`src/rtl/intersection_controller.sv`:
```
// Two-way intersection controller with a pedestrian walk phase.
// Main street A rests on green; side street B is served on demand from the
// vehicle sensor. Pedestrian requests are latched and served only from an
// all-red clearance interval, never by cutting a green short.
module intersection_controller #(
  parameter int CLK_FREQ    = 4,
  parameter int GREEN_MIN_S = 2,
  parameter int GREEN_MAX_S = 5,
  parameter int YELLOW_S    = 1,
  parameter int ALLRED_S    = 1,
  parameter int PED_S       = 3
) (
  input  logic clk,
  input  logic rst,
  input  logic car_b,
  input  logic ped_req,
  output logic a_red,
  output logic a_yellow,
  output logic a_green,
  output logic b_red,
  output logic b_yellow,
  output logic b_green,
  output logic walk,
  output logic ped_pending
);

  localparam int GMIN   = GREEN_MIN_S * CLK_FREQ;
  localparam int GMAX   = GREEN_MAX_S * CLK_FREQ;
  localparam int YEL    = YELLOW_S * CLK_FREQ;
  localparam int ALLR   = ALLRED_S * CLK_FREQ;
  localparam int PED    = PED_S * CLK_FREQ;

  // GMAX >= GMIN, so GMIN never sets the largest duration.
  localparam int MAX_GY = (GMAX > YEL) ? GMAX : YEL;
  localparam int MAX_AP = (ALLR > PED) ? ALLR : PED;
  localparam int MAX_D  = (MAX_GY > MAX_AP) ? MAX_GY : MAX_AP;
  localparam int TW     = (MAX_D > 1) ? $clog2(MAX_D) : 1;

  // Terminal timer values: a state lasting N cycles ends when timer == N-1.
  localparam logic [TW-1:0] GMIN_T = TW'(GMIN - 1);
  localparam logic [TW-1:0] GMAX_T = TW'(GMAX - 1);
  localparam logic [TW-1:0] YEL_T  = TW'(YEL - 1);
  localparam logic [TW-1:0] ALLR_T = TW'(ALLR - 1);
  localparam logic [TW-1:0] PED_T  = TW'(PED - 1);

  typedef enum logic [2:0] {
    A_GREEN   = 3'd0,
    A_YELLOW  = 3'd1,
    ALLRED_AB = 3'd2,
    B_GREEN   = 3'd3,
    B_YELLOW  = 3'd4,
    ALLRED_BA = 3'd5,
    WALK      = 3'd6
  } state_t;

  state_t          state_q;
  state_t          state_d;
  logic [TW-1:0]   timer_q;
  logic            state_change;
  logic            enter_walk;

  assign state_change = (state_d != state_q);
  assign enter_walk   = (state_d == WALK) && (state_q != WALK);

  // State register.
  always_ff @(posedge clk or posedge rst) begin
    if (rst) state_q <= A_GREEN;
    else     state_q <= state_d;
  end

  // Dwell timer: restarts at every state change. It saturates instead of
  // wrapping so an arbitrarily long A_GREEN rest keeps its minimum-green credit.
  always_ff @(posedge clk or posedge rst) begin
    if (rst)                 timer_q <= '0;
    else if (state_change)   timer_q <= '0;
    else if (timer_q != '1)  timer_q <= timer_q + TW'(1);
  end

  // Pedestrian latch: entering WALK serves the request and overrides a
  // simultaneous press; presses during WALK are already being served.
  always_ff @(posedge clk or posedge rst) begin
    if (rst)                              ped_pending <= 1'b0;
    else if (enter_walk)                  ped_pending <= 1'b0;
    else if (ped_req && state_q != WALK)  ped_pending <= 1'b1;
  end

  // Next-state logic.
  always_comb begin
    state_d = state_q;
    unique case (state_q)
      A_GREEN:   if (timer_q >= GMIN_T && (car_b || ped_pending)) state_d = A_YELLOW;
      A_YELLOW:  if (timer_q == YEL_T) state_d = ALLRED_AB;
      ALLRED_AB: if (timer_q == ALLR_T) state_d = ped_pending ? WALK : B_GREEN;
      B_GREEN:   if ((timer_q >= GMIN_T && (!car_b || ped_pending)) ||
                     timer_q == GMAX_T) state_d = B_YELLOW;
      B_YELLOW:  if (timer_q == YEL_T) state_d = ALLRED_BA;
      ALLRED_BA: if (timer_q == ALLR_T) state_d = ped_pending ? WALK : A_GREEN;
      WALK:      if (timer_q == PED_T) state_d = car_b ? B_GREEN : A_GREEN;
      default:   state_d = A_GREEN;
    endcase
  end

  // Lamp decode from the state register alone; red is the default everywhere.
  always_comb begin
    a_red    = 1'b1;
    a_yellow = 1'b0;
    a_green  = 1'b0;
    b_red    = 1'b1;
    b_yellow = 1'b0;
    b_green  = 1'b0;
    walk     = 1'b0;
    unique case (state_q)
      A_GREEN:  begin a_red = 1'b0; a_green  = 1'b1; end
      A_YELLOW: begin a_red = 1'b0; a_yellow = 1'b1; end
      B_GREEN:  begin b_red = 1'b0; b_green  = 1'b1; end
      B_YELLOW: begin b_red = 1'b0; b_yellow = 1'b1; end
      WALK:     walk = 1'b1;
      default:  ;
    endcase
  end

endmodule
```
`config.mk`:
```
export PLATFORM = asap7
export DESIGN_NAME = intersection_controller
export DESIGN_NICKNAME = d
export VERILOG_FILES = /design/src/rtl/intersection_controller.sv
export SDC_FILE = /design/constraint.sdc
export NUM_CORES = 1
export LEC_CHECK = 0
export BUFFER_PORTS_ARGS = -buffer_cell BUFx2_ASAP7_75t_R
export CORE_MARGIN = 1.5
export CORE_UTILIZATION = 51
export CORNER = BC
export DETAILED_ROUTE_END_ITERATION = 6
export GPL_ROUTABILITY_DRIVEN = 0
export PLACE_DENSITY = 0.76
export SYNTH_ARGS = -nofsm -noshare
export SYNTH_HDL_FRONTEND = slang
export SYNTH_SLANG_ARGS = --single-unit
export TNS_END_PERCENT = 1
```
`constraint.sdc`:
```
# times in ps, capacitances in fF
create_clock -name clk -period 220 [get_ports clk]
set_input_delay 0 -clock clk [delete_from_list [all_inputs] [get_ports clk]]
set_output_delay 0 -clock clk [all_outputs]
set_load 2 [all_outputs]
```
== Word level (Yosys, flattened, before mapping) ==
Cells that the tools add are included.
Cells by class
  $lt $le $gt $ge: 1
  shifts and indexed selects: 0
  mux-type cells: 22
  multiply operators: 0
  bitwise operators: 0
  add/sub/neg operators: 1
  divide/modulo/power cells: 0
  reduce and logical (&&, ||, !) cells: 13
  equal/unequal tests: 13
Operator list (number)
  3-bit two-way mux: 9
  3-bit case mux with 7 select lines: 1
  3-bit == test (second input constant): 4
  5-bit two-way mux: 2
  1-bit two-way mux: 9
  3-bit by 2-bit == test with 1-bit output (second input constant): 2
  5-bit by 1-bit adder with 5-bit output (second input constant): 1
  5-bit by 2-bit == test with 1-bit output (second input constant): 1
  5-bit by 4-bit == test with 1-bit output (second input constant): 1
  5-bit == test (second input constant): 1
  5-bit by 3-bit greater-or-equal comparator with 1-bit output (second input constant): 1
  5-bit inequality test (second input constant): 1
  1-bit logical AND: 4
  2-bit nonzero test: 2
  2-bit OR reduction: 2
  3-bit by 1-bit == test with 1-bit output (second input constant): 1
  3-bit zero test: 1
  1-bit logical OR: 3
  3-bit inequality test: 1
  3-bit inequality test (second input constant): 1
  2-bit two-way mux: 1
  1-bit zero test: 1
Word-level totals
  ROM bits: 0
  bits in writable memories: 0
  bits in latches: 0
  register bits after elaboration: 9
  memories: 0
  input port bits: 4
  logic and storage cells: 53

== Logic depth before layout (Yosys ltp) ==
Gate-level depths: netlist of run 1.
  depth after elaboration: 9
  gate-level depth with buffers: 9

== Worst setup path after synthesis of run 1 ==
No wires, ideal clock.
  path kind: flip-flop to flip-flop
  start point: reg timer_q[2]
  end point: reg timer_q[1]
  setup time: 5.9 ps
  path buffers: 0
  required time: 214.1 ps
  slack: -17.8 ps
  cell stages (with the launch flop): 8
  arrival time: 231.8 ps
  cell sequence: DFFASRHQNx1 > INVx1 > OR5x1 > OA33x2 > OA211x2 > XNOR2x1 > OA211x2 > OA211x2
On the way
  word-level cells in the longest chain between the ends: 7
  elaborated cells on any way between the ends: 19
  those cells by class: order compare: 1; eq/ne: 5; mux: 9; reduce/logical: 4
Ends and longest elaborated chain
  start: declaration: line 58  | logic [TW-1:0] timer_q;
  start signal: assignment: line 76  | else if (timer_q != '1) timer_q <= timer_q + TW'(1);
  5-bit by 3-bit greater-or-equal comparator with 1-bit output: line 91, 94
  1-bit logical AND: line 94  | B_GREEN: if ((timer_q >= GMIN_T && (!car_b || ped_pending)) ||
  1-bit logical OR: line 94
  3-bit two-way mux: line 94
  3-bit case mux with 7 select lines: line 90  | unique case (state_q)
  3-bit inequality test: line 62  | assign state_change = (state_d != state_q);
  5-bit two-way mux / 2-bit nonzero test (equally long branches)
Parallel ways exist; a longest one is shown, timed or not.
A chain may end at the register's enable or synchronous reset.

== Final worst setup path of run 1 ==
Same ends and word-level chain as after synthesis.

==> reports/metrics.cfg, run 1 <==
[final_layout]
stdcell_area_um2=16.5
area_growth_pct=38.2
nets=153
fill_cells=121
antenna_cells=0
drive_above_1_share_pct=51.4

[synth]
synth_area_leader_cell=DFFASRHQNx1
yosysSeqAreaShare_pct=28.6
synthTopCellsByCount=14 x INVx1, 9 x DFFASRHQNx1, 7 x AND3x1, 7 x NAND2x1
avgSynthCellArea_um2=0.119
synth_seq_cells=9
synth_warnings=1
synth_top_area_share_pct=28.6
syn-cell-area_um2=11.9
syn_inst=100
synth_most_common_cell=INVx1
synth_cell_type_count=32
synthFlopType=DFFASRHQNx1
ys_top_cells_by_area=DFFASRHQNx1 29%, AND3x1 5.1%, INVx1 5.1%, NAND2x1 5.1%, OA21x2 5.1%
async_flop_share_pct=100

[job]
maxCapViolCount=0

[worst_setup_path]
end_kind=flop
crit_arrival_ps=260
crit_path_start=timer_q[2]
worst-path-max-fanout=5
crit_path_start_kind=flop
crit_type=flop to flop
r2r-start=timer_q[2]
crit_required_ps=246

[grt]
grt_pass1_wl_um=466
overflow=0
grt_pass1_vias=1079
grtUsageTotal_pct=5.93
grt_max_degree=10

[sta]
setup_viol=5
setup_ws_ps=-14.8
skew_ps=1.96
fmax_mhz=4260
hold_viol_final=0
worst_pin_slew_ps=54.4
period_needed_ps=235
relSlewSlack_pct=83.0
slew_viol_final=0
rsz0062_at_grt=true
fin_crit_sh_pct=107

[hold_path]
hold_class=input port to asynchronous set/reset pin

[run_status]
status=complete, but fails checks
violations=negative setup slack

[detailed_routing]
firstDrtPassIters=2
wl_m3_um=140
num_vias=1154
drcViolationCount=0
vias_per_cell=6.34
wl_per_cell_um=1.52
wl_m2_um=97
ant_nets=0
m4_length_um=29
drtIter0Drc=7
drt_wl_total_um=276

[floorplan]
num_rows=17
core_area_um2=22.1
fp.dieH_um=7.84
start_util_pct=54.1
die_w_um=7.84
io_pins=12
die_area_um2=61.4

[placement]
place_area_um2=15.9
dp_hpwl_um=228
portBuffers=11

[clock_network]
cts.sinks=9
cts.reportedPaths.clkPinSlew_ps=13
cts_htree_levels=1
clockBufferDepth=2
insertion_delay_ps=29
root_buffer=BUFx2
cts_buffers=3
cts_tree=built

[power]
power_w=0.000598
vdd_ir_drop_max_mv=10.7
cellPowerDensity_nw_per_um2=36300
power.leakage_nw=11.3

[through the flow]
stage	setup slack (ps)	std cells	hold WS [ps]	utilization (%)	TNS, ps
finish	-14.8	182	5.88	74.8	-33.0
global route	-18.4	182	6.99	74.8	-51.0
CTS	-13.2	182	5.28	74.8	-21.8
floorplan	-14.4	108	-2.86	-	-30.6
detailed placement	-13.4	174	11.4	72.0	-33.3
global placement	-7.88	174	11.3	72.0	-17.7
[cells in the final DEF (no fill, tap or decap)]
master       count
BUFx3           29
BUFx2           18
INVx1           12
DFFASRHQNx1      9
TIEHIx1          9
NAND2x1          7
AND3x1           7
OR3x1            6
OA21x2           6
NOR2x1           4
AND2x2           4
OA211x2          4
INVx2            3
OR5x1            3
OR4x1            3
AO21x1           3
OR3x2            2
NAND3x1          2
AOI21x1          2
AND4x1           2
OR4x2            2
BUFx6f           2
OR3x4            1
AO32x1           1
INVx5            1
NOR3x1           1
AND3x2           1
OA33x2           1
XNOR2x1          1
AND4x2           1
AO222x2          1
[cell type report]
type	instances	area, um2	share of cell area [%]
Inverter	16	0.802	4.86
Multi-Input combinational cell	65	6.77	41.0
Sequential cell	9	3.41	20.7
Clock buffer	4	0.292	1.77
Tie cell	9	0.394	2.39
Timing Repair Buffer	45	3.85	23.3
Tap cell	34	0.991	6.01
[kinds of logic after synthesis]
kind of cell	after synthesis	synth area share, %
AND/OR/NAND/NOR	46	38.3
other	1	0.366
XOR/XNOR	1	1.47
AO/OA/AOI/OAI	18	16.8
flip-flops	9	28.6
buffers and inverters	25	14.4
[where the power goes]
part / internal, W / leakage [nW] / total, W / switching, W
Sequential: 0.0000899 / 1.01 / 0.000120 / 0.0000304
Combinational: 0.000233 / 10.1 / 0.000433 / 0.000200
Clock: 0.0000240 / 0.174 / 0.0000453 / 0.0000212
[state kept, by name, summed over array words and instances, names as in the netlist]
signal	count
state_q	3
ped_pending	1
timer_q	5
[critical path: stages, from the launching register on]
cell and delay, ps:
DFFASRHQNx1 53, OR3x2 32, AND3x2 16, OA33x2 24
OA211x2 31, XNOR2x1 16, OA211x2 31, OA211x2 28
[per-layer routing]
metal  vias up  track usage [%]  share of wire [%]
M1         433                -                  -
M2         623             12.6                 35
M3          87             12.1                 51
M4          11             1.79                 11
M5           0             2.31                2.9
M6           0                0                  0
M7           -                0                  0
[repair_timing]
| item | CTS | global route |
|---|---|---|
| endpoints found under the setup margin | 5 | 6 |
| hold buffers | 3 | 0 |
| pin swaps | 5 | 1 |
| resized for setup | 1 | 0 |
| setup buffers | 1 | 0 |
| endpoints found under the hold margin | 10 | 0 |
[final timing paths]
path | end | slack, ps | cells after the start
min in group clk | ped_pending | 7 | 4
worst min-delay path | timer_q[3] | 6 | 4
worst max-delay path | timer_q[1] | -15 | 7
worst max register to register | timer_q[1] | -15 | 7
max in group asynchronous | state_q[0] | 203 | 4
worst min register to register | timer_q[0] | 72 | 2
Note: power is estimated with default switching activity, not from simulation.
==> run 2, diff against run 1 <==
Settings changed: CORE_UTILIZATION 51 to 57, PLACE_DENSITY 0.76 to 0.8.
Clock period 220 ps to 230 ps, I/O delays scaled along.
==> run 2 against run 1 <==
Against the previous run: the run still ends with negative setup slack unresolved; power decreased by 5.8%; non-clock buffer count is 5 lower; first-iteration DRC count grew to 6.1 times the previous value; die area down 6.5%; cell area is 3.1% lower; register-to-register slack better by 13 ps; maximum frequency increased by 1.3%; setup slack better by 13 ps; critical path depth fell by 1; flip-flop and latch count did not move; routed wire length is 2.5% higher; via count shrank 0.95%; critical endpoint unchanged.
==> reports/metrics.cfg, run 2 (same netlist as run 1, synthesis figures left out) <==
[sta]
rsz0062_at_grt=true
relSlewSlack_pct=83.0
slew_viol_final=0
fmax_mhz=4310
setup_ws_ps=-1.79
setup_viol=1
worst_pin_slew_ps=54.4
hold_viol_final=0
fin_crit_sh_pct=101
period_needed_ps=232
skew_ps=2.01

[detailed_routing]
vias_per_cell=6.53
ant_nets=0
drt_wl_total_um=283
drtIter0Drc=43
num_vias=1143
drcViolationCount=0
wl_per_cell_um=1.62
firstDrtPassIters=2

[power]
cellPowerDensity_nw_per_um2=35200
power.leakage_nw=10.7
vdd_ir_drop_max_mv=11.9

[grt]
grt_max_degree=10
grt_pass1_vias=1036
grt_pass1_wl_um=495
grtUsageTotal_pct=6.67
overflow=0

[job]
maxCapViolCount=0

[worst_setup_path]
crit_slowest_cell=DFFASRHQNx1
ff2ff_path_depth=6
crit_required_ps=254
crit_arrival_ps=256
crit_family=compound AO/OA/AOI/OAI gates
slowest_delay_ps=53
worst-path-max-fanout=5
crit_type=flop to flop
cp.depth=6
path_buf_inv=0
worstPathCellList=OR5x1 -> OA33x2 -> OA211x2 -> XNOR2x1 -> OA211x2 -> OA211x2
crit_path_start_kind=flop
end_kind=flop
cp_common_cell=OA211x2

[clock_network]
cts-resized-gates=0
cts.reportedPaths.clkPinSlew_ps=13
cts_tree=built
cts_buffers=3
cts.sinks=9
clockBufferDepth=2
insertion_delay_ps=29
root_buffer=BUFx2
cts_htree_levels=1

[run_status]
violations=negative setup slack
status=complete, but fails checks

[final_layout]
finish.utilization_pct=81.6
antenna_cells=0
final_common_cell=BUFx3
reg_top3=timer_q x5, state_q x3, ped_pending x1
fill_cells=109
finalNonFillerCells=175
largest_register_ffs=5
drive_above_1_share_pct=49.0
mostFrequentLayoutCells=24 x BUFx3, 18 x BUFx2, 13 x INVx1
area_growth_pct=33.9
top_register=timer_q
nets=148

[floorplan]
start_util_pct=60.9
die_w_um=7.58
fp.dieH_um=7.58
core_area_um2=19.6
num_rows=16
io_pins=12
die_area_um2=57.4

[placement]
portBuffers=11
dp_hpwl_um=218
dp_cells=166

[hold_path]
hold_class=input port to asynchronous set/reset pin

-- run 2: path summary, 6_finish.rpt --
path                       slack (ps)          end       start
max                                -2   timer_q[1]  timer_q[3]
min                                 6   timer_q[4]         rst
max reg2reg                        -2   timer_q[1]  timer_q[3]
min reg2reg                        72   timer_q[0]  timer_q[0]
max in group asynchronous         213   state_q[1]         rst
min in group clk                   10  ped_pending     ped_req
-- run 2: layout make-up --
type	count	area, um2	share of cell area [%]
flip-flops and latches	9	3.41	21.3
tie cells	9	0.394	2.46
inverters	16	0.787	4.92
clock buffers	4	0.292	1.82
multi-input cells	65	6.77	42.3
repair buffers	40	3.41	21.3
well taps	32	0.933	5.83
-- run 2: power by group --
part	switching, W	internal, W	leakage (nW)
combinational	0.000191	0.000216	9.49
clock	0.0000199	0.0000230	0.174
sequential	0.0000284	0.0000860	1.01
-- run 2: tightest hold or removal path, cell delays in order --
cell and delay (ps):
BUFx2 10, BUFx2 12, BUFx2 12, INVx1 23
-- run 2: metrics by stage --
stage	setup slack [ps]	power [W]	hold WS (ps)	cell area (um2)	TNS [ps]
after global placement	-0.0499	0.000509	11.3	15.3	-0.0499
after CTS	-0.336	0.000560	5.14	16.0	-0.336
after floorplan	-4.43	0.000411	-2.86	12.3	-4.43
after global routing	-5.51	0.000583	7.53	16.0	-8.68
final	-1.79	0.000564	6.13	16.0	-1.79
after detailed placement	-4.15	0.000513	11.7	15.3	-4.15
-- run 2: per-layer routing --
layer  share of wire, %  wire length [um]  GRT usage, %  vias to the layer above
M7                    0                 0             0                        -
M6                    0                 0             0                        0
M3                   50               142          13.1                       92
M5                  2.5                 7          2.53                        0
M4                   11                30          1.49                       10
M2                   36               103          15.2                      616
M1                    -                 -             -                      425
-- run 2: what timing repair did --
action,4_1_cts,5_1_grt
setup endpoints to repair,3,3
pin swaps,1,4
endpoints found under the hold margin,10,0
setup buffers,2,0
hold buffers,3,0
==> run 3, diff against run 2 <==
Settings changed: PLACE_DENSITY 0.8 to 0.82.
==> run 3 against run 2 <==
Against the previous run: the flow still finishes with violations (negative setup slack); clock power about the same; global-route usage fell by 0.41 points; sequential power hardly changed; die area did not move; clock-buffer cell count stayed put; cell count increased by 0.57%; cell area is 0.18% higher; power down 0.60%; routed wire length did not move; highest routed layer unchanged.
==> reports/metrics.cfg, run 3 (same netlist as run 1, synthesis figures left out) <==
[detailed_routing]
drcViolationCount=0
firstDrtPassIters=3
wl_per_cell_um=1.61
drt_wl_total_um=283
vias_per_cell=6.13
num_vias=1078
drtIter0Drc=41
ant_nets=0

[sta]
relSlewSlack_pct=83.0
setup_viol=1
worst_pin_slew_ps=54.4
rsz0062_at_grt=true
period_needed_ps=232
fin_crit_sh_pct=101
slew_viol_final=0
setup_ws_ps=-1.82
fin_tns_setup_ps=-1.82
skew_ps=1.75
hold_viol_final=0
fmax_mhz=4310

[final_layout]
reg_top3=timer_q x5, state_q x3, ped_pending x1
fill_cells=93
drive_above_1_share_pct=49.3
top_register=timer_q
finalNonFillerCells=176
final_common_cell=BUFx3
nets=149
area_growth_pct=34.2
antenna_cells=0
mostFrequentLayoutCells=26 x BUFx3, 18 x BUFx2, 13 x INVx1
largest_register_ffs=5

[worst_setup_path]
crit_required_ps=255
crit_path_start_kind=flop
crit_type=flop to flop
rrSetupSlack_ps=-2
reg2reg_to=timer_q[1]
r2r-start=timer_q[4]
worst-path-max-fanout=5
end_kind=flop
crit_arrival_ps=257
ff2ff_path_depth=7

[clock_network]
cts.reportedPaths.clkPinSlew_ps=13
cts_tree=built
clockBufferDepth=2
root_buffer=BUFx2
cts_buffers=3
cts_htree_levels=1
cts-resized-gates=0
cts.sinks=9
insertion_delay_ps=28

[power]
power.leakage_nw=10.6
swShare_pct=42.7
cellPowerDensity_nw_per_um2=35000
p_comb_share_pct=72.1
vdd_ir_drop_max_mv=10.1
power.switching_w=0.000239
cell_internal_pwr_w=0.000321
p_clk_share_pct=7.7
p_seq_share_pct=20.2
power_w=0.000560

[floorplan]
start_util_pct=60.9
die_w_um=7.58
die_area_um2=57.4
core_area_um2=19.6
fp.dieH_um=7.58
num_rows=16
io_pins=12

[job]
maxCapViolCount=0

[grt]
grt_max_degree=12
grt_pass1_wl_um=475
grt_pass1_vias=1053
grtUsageTotal_pct=6.26
overflow=0

[run_status]
status=complete, but fails checks
violations=negative setup slack

[placement]
dp_cells=166
dp_hpwl_um=227
portBuffers=11

[hold_path]
hold_class=input port to asynchronous set/reset pin

==> run 3: cell types whose count changed in the layout (fill, tap and decap cells not counted) <==
cell    before  now
BUFx3       24   26
BUFx6f       2    1
==> run 3: cell type report <==
class / count / area (um2) / area share (%)
multi-input cells: 65 / 6.77 / 42.2
repair buffers: 41 / 3.44 / 21.5
flip-flops and latches: 9 / 3.41 / 21.3
well taps: 32 / 0.933 / 5.82
inverters: 16 / 0.787 / 4.91
tie cells: 9 / 0.394 / 2.46
clock buffers: 4 / 0.292 / 1.82
==> run 3: per-layer routing <==
metal  routed length, um  vias up  track usage [%]
M7                     0        -                0
M6                     0        0                0
M5                     8        0             2.75
M4                    31       13             1.28
M3                   146       69             12.9
M2                    96      570             13.4
M1                     -      426                -
==> run 3: worst max path at each step <==
stage	start	end	depth (start not counted)
5_1_grt	timer_q[4]	timer_q[1]	7
3_5_place_dp	timer_q[0]	timer_q[1]	7
2_1_floorplan	timer_q[1]	timer_q[1]	8
6_report	timer_q[4]	timer_q[1]	7
3_3_place_gp	timer_q[0]	timer_q[1]	7
4_1_cts	timer_q[4]	timer_q[1]	7
==> run 3: through the flow <==
stage | cell area [um2] | setup WS [ps] | util [%] | hold slack [ps]
after floorplan | 12.3 | -4.43 | - | -2.86
after global placement | 15.3 | 0.196 | 77.8 | 11.5
after detailed placement | 15.3 | -2.83 | 77.8 | 11.8
after CTS | 16.0 | -0.459 | 81.8 | 6.14
after global routing | 16.0 | -5.39 | 81.8 | 6.31
final | 16.0 | -1.82 | 81.8 | 5.79
==> run 3: repair_timing <==
action / CTS / global route
pin swaps: 1 / 1
endpoints found under the setup margin: 3 / 5
hold buffers: 3 / 0
setup buffers: 3 / 0
hold endpoints to repair: 10 / 0
==> run 3: critical path: stages (launching register included) <==
cell and delay (ps):
DFFASRHQNx1 57, INVx5 7, OR5x1 30, OA33x2 30, OA211x2 31, XNOR2x1 15, OA211x2 31, OA211x2 28
==> run 3: power by group through the flow <==
stage	clock network (W)	logic (W)	registers (W)
2_1_floorplan	0	0.000308	0.000104
3_3_place_gp	0	0.000386	0.000115
3_5_place_dp	0	0.000391	0.000116
4_1_cts	0.0000431	0.000402	0.000112
5_1_grt	0.0000458	0.000415	0.000114
6_report	0.0000432	0.000404	0.000113
